### src/rtl/running_mean_gen_pkg.sv
// Shared types for the KNN running-mean threshold path.
package running_mean_gen_pkg;

    localparam int unsigned KNN_DIST_W          = 32;
    localparam int unsigned KNN_IDX_W           = 16;
    localparam int unsigned RMEAN_LOG_W_DEFAULT = 3;

    typedef struct packed {
        logic                  valid;
        logic [KNN_IDX_W-1:0]  index;
        logic [KNN_DIST_W-1:0] distance;
    } knn_entry_t;

    typedef enum logic [1:0] {
        EMPTY = 2'd0,
        FILL  = 2'd1,
        FULL  = 2'd2
    } rmean_state_t;

endpackage

### src/rtl/rmean_window_buf.sv
// W-deep circular distance buffer; exposes the entry about to be overwritten.
module rmean_window_buf #(
    parameter int unsigned B     = 32,
    parameter int unsigned LOG_W = 3
) (
    input  logic         clock,
    input  logic         reset_n,
    input  logic         clear,
    input  logic         wr_en,
    input  logic [B-1:0] wr_data,
    output logic [B-1:0] evict_data_c
);

    localparam int unsigned W = 1 << LOG_W;

    logic [B-1:0]     mem_q [W];
    logic [B-1:0]     mem_d [W];
    logic [LOG_W-1:0] wr_ptr_q;
    logic [LOG_W-1:0] wr_ptr_d;

    // Old slot is read combinationally so the accumulator can subtract it on the same edge.
    assign evict_data_c = mem_q[wr_ptr_q];

    // Contents survive clear; they are all rewritten before any eviction is used.
    always_comb begin
        mem_d    = mem_q;
        wr_ptr_d = wr_ptr_q;
        if (clear) begin
            wr_ptr_d = '0;
        end else if (wr_en) begin
            mem_d[wr_ptr_q] = wr_data;
            wr_ptr_d        = wr_ptr_q + LOG_W'(1);
        end
    end

    always_ff @(posedge clock or negedge reset_n) begin
        if (!reset_n) begin
            wr_ptr_q <= '0;
            for (int i = 0; i < int'(W); i++) begin
                mem_q[i] <= '0;
            end
        end else begin
            wr_ptr_q <= wr_ptr_d;
            mem_q    <= mem_d;
        end
    end

endmodule

### src/rtl/running_mean_gen.sv
// Sliding-window mean of accepted neighbour distances, fed back as the comparator threshold.
// Define RMEAN_MARGIN_EN to add a saturating (mean >> MARGIN_SHIFT) margin to the output.
module running_mean_gen
    import running_mean_gen_pkg::*;
#(
    parameter int unsigned B            = KNN_DIST_W,
    parameter int unsigned LOG_W        = RMEAN_LOG_W_DEFAULT,
    parameter int unsigned MARGIN_SHIFT = 2
) (
    input  logic         clock,
    input  logic         reset_n,
    input  logic         clear,
    input  knn_entry_t   sample_in,
    input  logic         sample_valid,
    output logic         sample_ready,
    output logic [B-1:0] running_mean,
    output logic         running_mean_valid
);

    localparam int unsigned W  = 1 << LOG_W;
    localparam int unsigned SW = B + LOG_W;
    localparam int unsigned CW = LOG_W + 1;
    localparam int unsigned MW = B + 1;
`ifdef RMEAN_MARGIN_EN
    localparam bit MARGIN_EN = 1'b1;
`else
    localparam bit MARGIN_EN = 1'b0;
`endif

    rmean_state_t  state_q, state_d;
    logic [SW-1:0] sum_q, sum_d;
    logic [CW-1:0] count_q, count_d;
    logic [B-1:0]  mean_q, mean_d;
    logic          valid_q, valid_d;

    logic          accept_c;
    logic [B-1:0]  din_c;
    logic [B-1:0]  evict_c;
    logic [B-1:0]  mean_plain_c;
    logic [MW-1:0] margin_c;
    logic          unused_idx;

    assign sample_ready = !clear;
    assign accept_c     = sample_valid && sample_in.valid && sample_ready;
    assign din_c        = B'(sample_in.distance);
    assign unused_idx   = ^sample_in.index;

    rmean_window_buf #(
        .B     (B),
        .LOG_W (LOG_W)
    ) u_buf (
        .clock        (clock),
        .reset_n      (reset_n),
        .clear        (clear),
        .wr_en        (accept_c),
        .wr_data      (din_c),
        .evict_data_c (evict_c)
    );

    // Window state, accumulator and next output value.
    always_comb begin
        state_d = state_q;
        sum_d   = sum_q;
        count_d = count_q;
        if (clear) begin
            state_d = EMPTY;
            sum_d   = '0;
            count_d = '0;
        end else if (accept_c) begin
            if (state_q == FULL) begin
                sum_d = sum_q + SW'(din_c) - SW'(evict_c);
            end else begin
                sum_d   = sum_q + SW'(din_c);
                count_d = count_q + CW'(1);
                state_d = (count_d == CW'(W)) ? FULL : FILL;
            end
        end

        mean_plain_c = B'(sum_d >> LOG_W);
        margin_c     = {1'b0, mean_plain_c} + MW'(mean_plain_c >> MARGIN_SHIFT);
        if (!MARGIN_EN) begin
            mean_d = mean_plain_c;
        end else if (margin_c[B]) begin
            mean_d = '1;
        end else begin
            mean_d = margin_c[B-1:0];
        end
        valid_d = (state_d == FULL);
    end

    always_ff @(posedge clock or negedge reset_n) begin
        if (!reset_n) begin
            state_q <= EMPTY;
            sum_q   <= '0;
            count_q <= '0;
            mean_q  <= '0;
            valid_q <= 1'b0;
        end else begin
            state_q <= state_d;
            sum_q   <= sum_d;
            count_q <= count_d;
            mean_q  <= mean_d;
            valid_q <= valid_d;
        end
    end

    assign running_mean       = mean_q;
    assign running_mean_valid = valid_q;

endmodule

### config.mk
export PLATFORM = asap7
export DESIGN_NAME = running_mean_gen
export DESIGN_NICKNAME = d
export VERILOG_FILES = /design/src/rtl/running_mean_gen_pkg.sv /design/src/rtl/rmean_window_buf.sv /design/src/rtl/running_mean_gen.sv
export SDC_FILE = /design/constraint.sdc
export NUM_CORES = 1
export LEC_CHECK = 0
export BUFFER_PORTS_ARGS = -buffer_cell BUFx2_ASAP7_75t_R
export CAP_MARGIN = 20
export CORE_UTILIZATION = 40
export CORNER = BC
export CTS_CLUSTER_SIZE = 14
export DETAILED_ROUTE_END_ITERATION = 16
export PLACE_DENSITY = 0.55
export SLEW_MARGIN = 20
export SYNTH_ARGS = -nofsm -noshare
export SYNTH_HDL_FRONTEND = slang
export SYNTH_SLANG_ARGS = --single-unit
### constraint.sdc
# times in ps, capacitances in fF
create_clock -name clock -period 700 [get_ports clock]
set_clock_uncertainty 20 [all_clocks]
set_input_delay 70 -clock clock [delete_from_list [all_inputs] [get_ports clock]]
set_output_delay 70 -clock clock [all_outputs]
set_load 2 [all_outputs]
==> results of run 1 <==
-- through the flow --
stage                     utilization, %  hold slack [ps]  cell area, sq um
after global placement              42.3             25.5               324
after detailed placement            42.3             25.4               324
after floorplan                        -             22.1               322
after global routing                43.5             4.16               333
after CTS                           43.4             1.16               332
final                               43.5             6.15               333
-- cells in the mapped netlist, types with 13 or more instances --
master and number:
OA31x2 17, AND3x1 57, OR4x1 35, AND2x2 158, BUFx2 173, OA211x2 76
DFFASRHQNx1 301, OR3x1 62, AO21x1 322, NOR2x1 260, AOI21x1 23, NAND2x1 108
AO32x1 16, INVx1 109, AO211x2 13, OR2x2 61, OA21x2 127, AO22x1 25
MAJx2 23, OAI22x1 16, OA22x2 22, AO221x1 14, AND4x1 22, XNOR2x2 86
OAI21x1 42, XOR2x2 18
-- power breakdown --
| group | leakage [nW] | total (W) | internal [W] | switching, W |
|---|---|---|---|---|
| logic | 149 | 0.00104 | 0.000536 | 0.000501 |
| clock network | 7.76 | 0.000554 | 0.000310 | 0.000243 |
| registers | 36.5 | 0.000718 | 0.000655 | 0.0000635 |
-- how the worst min path moves through the flow --
stage | from | slack [ps] | to | depth (start not counted)
after floorplan | sum_q[23] | 22 | sum_q[23] | 1
after global placement | state_q[0] | 26 | state_q[0] | 1
after detailed placement | state_q[0] | 25 | state_q[0] | 1
after CTS | sample_in[28] | 1 | u_buf.mem_q[252] | 2
after global routing | sample_in[28] | 4 | u_buf.mem_q[92] | 2
final | sample_in[5] | 6 | u_buf.mem_q[229] | 2
-- sequential cells by signal (all words and copies together) (netlist names) --
signal and cells:
count_q 4, running_mean_valid 1, state_q 2, sum_q 35
u_buf.mem_q 256, u_buf.wr_ptr_q 3
-- cell type report --
cell class | count | area [sq um]
Timing Repair Buffer | 101 | 8.62
Sequential cell | 301 | 114
Inverter | 119 | 5.39
Multi-Input combinational cell | 1674 | 176
Tie cell | 301 | 13.2
Fill cell | 3901 | 432
Clock buffer | 26 | 7.65
Tap cell | 256 | 7.46
Clock inverter | 1 | 0.102
-- routing by layer --
layer / GRT usage [%] / routed length [microns] / vias up
M1: - / - / 8047
M2: 26.6 / 3220 / 13200
M3: 22.4 / 4030 / 1372
M4: 1.48 / 703 / 123
M5: 1.52 / 165 / 0
M6: 0 / 0 / 0
M7: 0 / 0 / -
-- timing repair --
| action | 4_1_cts | 5_1_grt |
|---|---|---|
| setup buffers | 0 | 0 |
| hold buffers | 5 | 1 |
| hold endpoints to repair | 38 | 5 |
-- critical path: stages (launching register included) --
cell and delay, ps:
DFFASRHQNx1 48, BUFx6f 43, OR2x2 34, BUFx3 39, NOR2x1 14, OR4x1 37
AND2x2 23, FAx1 22, INVx1 9, AO21x1 18, OAI21x1 7, AO21x1 21
AO32x1 28, AO221x1 28, AOI221x1 31, OAI21x1 39, AO211x2 33, XNOR2x2 21
OA211x2 18
-- logic make-up (layout without fill, tap and decap cells) --
group | after synthesis | after routing | share of synthesized area, %
XOR/XNOR | 107 | 107 | 5.56
other | 1 | 301 | 0.0141
AO/OA/AOI/OAI | 746 | 746 | 26.9
flip-flops | 301 | 301 | 36.9
adder cells (fa/ha/maj) | 26 | 26 | 1.17
AND/OR/NAND/NOR | 795 | 795 | 23.3
buffers and inverters | 302 | 247 | 6.14
==> results.toml, run 1 <==
[status]
status = "finished clean"

[drt]
wire_per_inst_microns = 2.92
firstDrtPassIters = 4
via_count = 22700
vias_per_cell = 8.17
drt_iter0_drc = 576
wirelength_mm = 8.12
drc = 0
ant_nets = 0

[clock_network]
cts_max_level = 1
ctsResizeCount = 0
clockRootBuffer = "BUFx8"
clk_path_buf_depth = 3
cts.sinks = 301
cts_buffers = 25
cts.clk_slew.worst_paths_ps = 13
cts_tree = "done"
clock_latency_ps = 76

[synthesis]
synth_area_per_cell_sq_um = 0.136
ys_ff_latch = 301
ys.flop_type = "DFFASRHQNx1"
async_reset_ff_share_pct = 100
yosysWarnings = 1
syn_inst = 2278
synth_cell_type_count = 51
synth_area_sq_um = 309
synth_area_leaders = "DFFASRHQNx1, AO21x1, NOR2x1"
yosysTopAreaCell = "DFFASRHQNx1"
yosysTopAreaCellShare_pct = 36.9
ys_seq_area_share_pct = 36.9

[sta]
maxSlewViolCount = 0
setup_ws_ps = 105
finalSetupTns_ps = 0
setup_viol = 0
fin_crit_sh_pct = 84.9
rsz0062_at_grt = "false"
worst_slew_pin_slew_ps = 241
hold_violations = 0
max_slew_margin_pct = 24.6
clock.fmax_ghz = 1.68
finalCriticalPeriod_ps = 595

[cells_and_area]
area_growth_pct = 7.60
final_common_cell = "AO21x1"
antenna_cells = 0
instances_no_fill = 2779
fin_nets = 2579
final_cell_mix = "AO21x1, DFFASRHQNx1, TIEHIx1"
drive_gt1_share_pct = 30.4

[global_routing]
grt_pass1_wl_mm = 12.0
grt_max_degree = 116
grt_pass1_vias = 20000
grtUsageTotal_pct = 10.7
grt_overflow = 0

[worst_setup_path]
required_ps = 734
worst_setup_path_start_kind = "flop"
worstPathMaxFanout = 108
crit_type = "reg2reg"
ff2ff_path_depth = 18
cp.arrival_ps = 628
setup.worst_path.end = "sum_q[29]"
crit_path_start = "u_buf.wr_ptr_q[1]"
reg2reg_to = "sum_q[29]"
worstReg2RegStart = "u_buf.wr_ptr_q[1]"
rrSetupSlack_ps = 105
cp-end-kind = "flop"

[placement]
dpl.hpwl_mm = 5.39
io_buffers = 70
gp_congestion = 0.585
placed_cells = 2743
pre_cts_ws_ps = 122

[power]
p_per_area_mw_per_mm2 = 6940
power_w = 0.00231
irDropWorstVdd_v = 0.00273
p_leak_nw = 193

[floorplanning]
dieHeight_microns = 29.8
num_rows = 102
die_area_sq_um = 888
die_w_microns = 29.8
io_pins = 87
core_area_sq_um = 764
start_util_pct = 40.4

[hold_path]
hp-class = "in2reg"

[job]
drv_cap = 0
(Power assumes the default switching activity.)
==> run 2, diff against run 1 <==
--- a/config.mk
+++ b/config.mk
@@ -11,7 +11,7 @@
 export CORNER = BC
 export CTS_CLUSTER_SIZE = 14
 export DETAILED_ROUTE_END_ITERATION = 16
-export PLACE_DENSITY = 0.55
+export PLACE_DENSITY = 0.57
 export SLEW_MARGIN = 20
 export SYNTH_ARGS = -nofsm -noshare
 export SYNTH_HDL_FRONTEND = slang
==> constraint.sdc (replaced) <==
# times in ps, capacitances in fF
create_clock -name clock -period 520 [get_ports clock]
set_clock_uncertainty 20 [all_clocks]
set_input_delay 52 -clock clock [delete_from_list [all_inputs] [get_ports clock]]
set_output_delay 52 -clock clock [all_outputs]
set_load 2 [all_outputs]
==> run 2 against run 1 <==
  * Worst hold slack worse by 6.1 ps
  * Critical path type unchanged
  * Via count grew 2.3%
  * Core utilization is 0.87 points higher
  * Total power increased by 36%
  * Sequential power is 35% higher
==> results.toml, run 2 (synthesis gave the netlist of run 1 again) <==
[sta]
finalCriticalPeriod_ps = 502
setup_ws_ps = 17.8
rsz0062_at_grt = "false"
fin_crit_sh_pct = 96.6
hold_violations = 0
whs_ps = 0.0848
worst_slew_pin_slew_ps = 306
clock.fmax_ghz = 1.99
max_slew_margin_pct = 4.42
maxSlewViolCount = 0
finalSetupTns_ps = 0
setup_viol = 0

[floorplanning]
num_rows = 102
start_util_pct = 40.4
die_area_sq_um = 888
die_w_microns = 29.8
dieHeight_microns = 29.8
core_area_sq_um = 764
io_pins = 87

[power]
switching_share_pct = 35.0
clockPowerShare_pct = 23.7
p_int_w = 0.00204
irDropWorstVdd_v = 0.00354
seqPwrFrac_pct = 30.9
p_per_area_mw_per_mm2 = 9230
p_leak_nw = 198
p_switching_w = 0.00110
combPwrFrac_pct = 45.4

[cells_and_area]
antenna_cells = 0
fin_nets = 2665
top_regs = "u_buf.mem_q (256), sum_q (35), count_q (4)"
top_register = "u_buf.mem_q"
final_cell_mix = "AO21x1, DFFASRHQNx1, TIEHIx1"
fin_area_sq_um = 339
largest_register_ff_count = 256
fillers = 3895
final_common_cell = "AO21x1"
area_growth_pct = 9.74
drive_gt1_share_pct = 32.7

[clock_network]
cts_tree = "done"
clockRootBuffer = "BUFx8"
cts_buffers = 25
cts_max_level = 1
cts.clk_slew.worst_paths_ps = 13
clock_latency_ps = 77
cts.sinks = 301
clk_path_buf_depth = 3

[global_routing]
grt_overflow = 0
grt_max_degree = 90
grtUsageTotal_pct = 10.9
grt_pass1_wl_mm = 12.1
grt_pass1_vias = 20300

[worst_setup_path]
worst_setup_path_start_kind = "flop"
ff2ff_path_depth = 15
required_ps = 565
worstPathMaxFanout = 31
cp-end-kind = "flop"
crit_type = "reg2reg"
worstReg2RegStart = "u_buf.wr_ptr_q[0]"
rrSetupSlack_ps = 18
reg2reg_to = "sum_q[34]"
cp.arrival_ps = 548

[drt]
firstDrtPassIters = 4
ant_nets = 0
wirelength_mm = 8.31
via_count = 23200
vias_per_cell = 8.11
drt_iter0_drc = 468
wire_per_inst_microns = 2.90
drc = 0

[job]
drv_cap = 0

[status]
status = "finished clean"

[placement]
gp_congestion = 0.632
io_buffers = 70
pre_cts_ws_ps = 5.15
dpl.hpwl_mm = 5.67
dpl_cell_area_sq_um = 328

[hold_path]
hp-class = "in2async"
[run 2: power by group through the flow]
stage | clock [W] | sequential, W | combinational [W]
after CTS | 0.000750 | 0.000967 | 0.00141
after global placement | 0 | 0.000980 | 0.00139
final | 0.000742 | 0.000967 | 0.00142
after global routing | 0.000778 | 0.000972 | 0.00147
after floorplan | 0 | 0.000972 | 0.00124
after detailed placement | 0 | 0.000981 | 0.00140
[run 2: final cells by class]
class                           count  area (sq um)  share of cell area (%)
Sequential cell                   301           114                    33.6
Tie cell                          301          13.2                    3.88
Tap cell                          256          7.46                    2.20
Timing Repair Buffer              187          15.3                    4.51
Clock buffer                       25          7.58                    2.23
Multi-Input combinational cell   1674           176                    51.9
Inverter                          119          5.39                    1.59
Clock inverter                      1         0.102                  0.0301
[run 2: per-layer routing]
layer / GRT usage (%) / routed length, microns
M2: 26.5 / 3140
M3: 23.1 / 4150
M4: 1.85 / 854
M5: 1.46 / 155
M6: 0 / 0
M7: 0 / 0
[run 2: timing repair]
action / 4_1_cts / 5_1_grt
setup endpoints to repair: 0 / 2
setup buffers: 0 / 1
hold endpoints to repair: 268 / 0
gates resized for setup: 0 / 1
hold buffers: 52 / 0
[run 2: worst max path at each step]
| stage | from | slack, ps | end |
|---|---|---|---|
| 6_report | u_buf.wr_ptr_q[0] | 18 | sum_q[34] |
| 5_1_grt | u_buf.wr_ptr_q[1] | 3 | sum_q[29] |
| 4_1_cts | sum_q[0] | 16 | sum_q[29] |
| 3_5_place_dp | sample_in[0] | 5 | sum_q[29] |
| 3_3_place_gp | sample_in[0] | 7 | sum_q[29] |
| 2_1_floorplan | u_buf.wr_ptr_q[1] | 0.4 | sum_q[29] |
[run 2: critical path, cell delays in order (launching register included)]
cell	delay [ps]
DFFASRHQNx1	62
NAND2x1	28
BUFx3	47
OA21x2	27
OA211x2	21
AOI21x1	19
AND2x2	25
OA211x2	25
AO21x1	19
OR4x1	34
OR4x1	26
OA211x2	31
OR4x1	37
AO21x1	22
AO21x1	16
OR4x1	22
[run 2: through the flow]
stage	cells	power [W]	util, %
floorplan	2578	0.00221	-
global placement	2785	0.00237	42.9
detailed placement	2785	0.00238	42.9
CTS	2863	0.00313	44.4
global route	2864	0.00322	44.4
finish	2864	0.00313	44.4
==> run 3, diff against run 2 <==
--- a/config.mk
+++ b/config.mk
@@ -5,7 +5,7 @@
 export SDC_FILE = /design/constraint.sdc
 export NUM_CORES = 1
 export LEC_CHECK = 0
-export BUFFER_PORTS_ARGS = -buffer_cell BUFx2_ASAP7_75t_R
+export BUFFER_PORTS_ARGS = -buffer_cell BUFx4_ASAP7_75t_R
 export CAP_MARGIN = 20
 export CORE_UTILIZATION = 40
 export CORNER = BC
==> run 3 against run 2 <==
  * The run now ends with negative hold slack unresolved
  * Worst hold slack got worse by 3.8 ps
  * Total power grew 0.95%
  * Non-clock buffer count grew 16
  * Critical endpoint is now sum_q[31]
  * Largest power group unchanged
  * Highest routed layer unchanged
==> results.toml, run 3 (synthesis gave the netlist of run 1 again) <==
[status]
status = "finished with violations"
violations = "negative hold slack"

[worst_setup_path]
reg2reg_to = "sum_q[31]"
required_ps = 557
cp.arrival_ps = 547
ff2ff_path_depth = 22
worst_setup_path_start_kind = "flop"
crit_type = "reg2reg"
worstReg2RegStart = "u_buf.wr_ptr_q[1]"
worstPathMaxFanout = 7
rrSetupSlack_ps = 11
cp-end-kind = "flop"

[clock_network]
clock_latency_ps = 76
cts_max_level = 1
clockRootBuffer = "BUFx8"
cts.clk_slew.worst_paths_ps = 12
cts_buffers = 25
clk_path_buf_depth = 3
cts_tree = "done"
cts.sinks = 301

[sta]
worst_slew_pin_slew_ps = 300
whs_ps = -3.75
rsz0062_at_grt = "true"
max_slew_margin_pct = 6.34
finalCriticalPeriod_ps = 509
setup_ws_ps = 10.7
clock.fmax_ghz = 1.96
maxSlewViolCount = 0
finalSetupTns_ps = 0
hold_violations = 1
fin_crit_sh_pct = 97.9
setup_viol = 0

[cells_and_area]
antenna_cells = 0
instances_no_fill = 2882
final_cell_mix = "AO21x1, DFFASRHQNx1, TIEHIx1"
final_common_cell = "AO21x1"
drive_gt1_share_pct = 33.1
fin_area_sq_um = 343
largest_register_ff_count = 256
fin_util_pct = 44.8
top_register = "u_buf.mem_q"
area_growth_pct = 10.9
top_regs = "u_buf.mem_q (256), sum_q (35), count_q (4)"
fin_nets = 2681

[hold_path]
hp-class = "in2async"

[drt]
wl_m2_mm = 3.27
wirelength_mm = 8.51
drc = 0
drt_iter0_drc = 439
firstDrtPassIters = 4
wl_m3_mm = 4.18
route.m4.wl_microns = 832
ant_nets = 0
via_count = 23600
wire_per_inst_microns = 2.95
top_layer = "M5"
vias_per_cell = 8.19

[floorplanning]
start_util_pct = 40.4
num_rows = 102
die_w_microns = 29.8
die_area_sq_um = 888
dieHeight_microns = 29.8
core_area_sq_um = 764
io_pins = 87

[placement]
placed_cells = 2779
dpl.hpwl_mm = 5.72
pre_cts_ws_ps = -1.78
io_buffers = 70
dpl_cell_area_sq_um = 329
gp_congestion = 0.616

[global_routing]
grt_overflow = 0
grt_max_degree = 109
grt_pass1_wl_mm = 12.4
grtUsageTotal_pct = 11.2
grt_pass1_vias = 20300

[power]
p_leak_nw = 202
irDropWorstVdd_v = 0.00352
p_per_area_mw_per_mm2 = 9230

[job]
drv_cap = 0
## run 3: cell types whose count changed in the layout (fill, tap and decap cells not counted)
cell / previous run / this run
BUFx3: 54 / 47
INVx2: 7 / 6
INVx3: 3 / 4
BUFx2: 121 / 74
INVx8: 0 / 1
BUFx6f: 12 / 14
BUFx4: 0 / 69
## run 3: cell type report
class / instances / area, sq um
Timing Repair Buffer: 203 / 18.5
Multi-Input combinational cell: 1674 / 176
Tap cell: 256 / 7.46
Clock inverter: 2 / 0.248
Inverter: 119 / 5.41
Tie cell: 301 / 13.2
Fill cell: 3879 / 422
Clock buffer: 26 / 7.65
Sequential cell: 301 / 114
## run 3: power breakdown
group / leakage, nW / internal (W) / switching (W)
logic: 158 / 0.000750 / 0.000684
clock network: 7.89 / 0.000421 / 0.000339
registers: 36.5 / 0.000882 / 0.0000863
total: 202 / 0.00205 / 0.00111
## run 3: per-stage QoR
step           total power (W)  hold WS (ps)
4_1_cts                0.00316         0.409
6_report               0.00316         -3.75
5_1_grt                0.00325          1.87
2_1_floorplan          0.00221          15.1
3_3_place_gp           0.00238          24.2
3_5_place_dp           0.00239          23.6
## run 3: metal layers
metal  vias to the layer above  GRT usage (%)
M5                           0           2.11
M3                        1484           23.2
M7                           -              0
M6                           0              0
M4                         157           2.09
M1                        8250              -
M2                       13700           27.1
## run 3: how the worst max path moves through the flow
stage               slack (ps)               from  cells past startpoint   endpoint
floorplan                  0.4  u_buf.wr_ptr_q[1]                     24  sum_q[29]
global placement             1  u_buf.wr_ptr_q[1]                     20  sum_q[31]
detailed placement          -2       sample_in[0]                     17  sum_q[29]
CTS                          4  u_buf.wr_ptr_q[1]                     21  sum_q[31]
global route                -1  u_buf.wr_ptr_q[1]                     22  sum_q[31]
finish                      11  u_buf.wr_ptr_q[1]                     22  sum_q[31]
## run 3: repair_timing
action,4_1_cts,5_1_grt
endpoints found under the hold margin,284,0
resized for setup,1,1
pin swaps,0,2
hold buffers,73,0
endpoints found under the setup margin,2,5
setup buffers,0,2
## run 3: critical path, stage by stage, from the launching register on
cell and delay [ps]:
DFFASRHQNx1 39, BUFx3 19, BUFx6f 16, AND2x2 15, AO21x1 15, OA22x2 18
OA211x2 28, AOI211x1 15, FAx1 26, INVx1 18, FAx1 20, INVx1 10
AO21x1 14, OAI21x1 10, AO21x1 19, AO32x1 29, AO221x1 31, AOI221x1 28
OAI21x1 23, BUFx3 22, OAI21x1 9, AND4x1 24, OA31x2 19
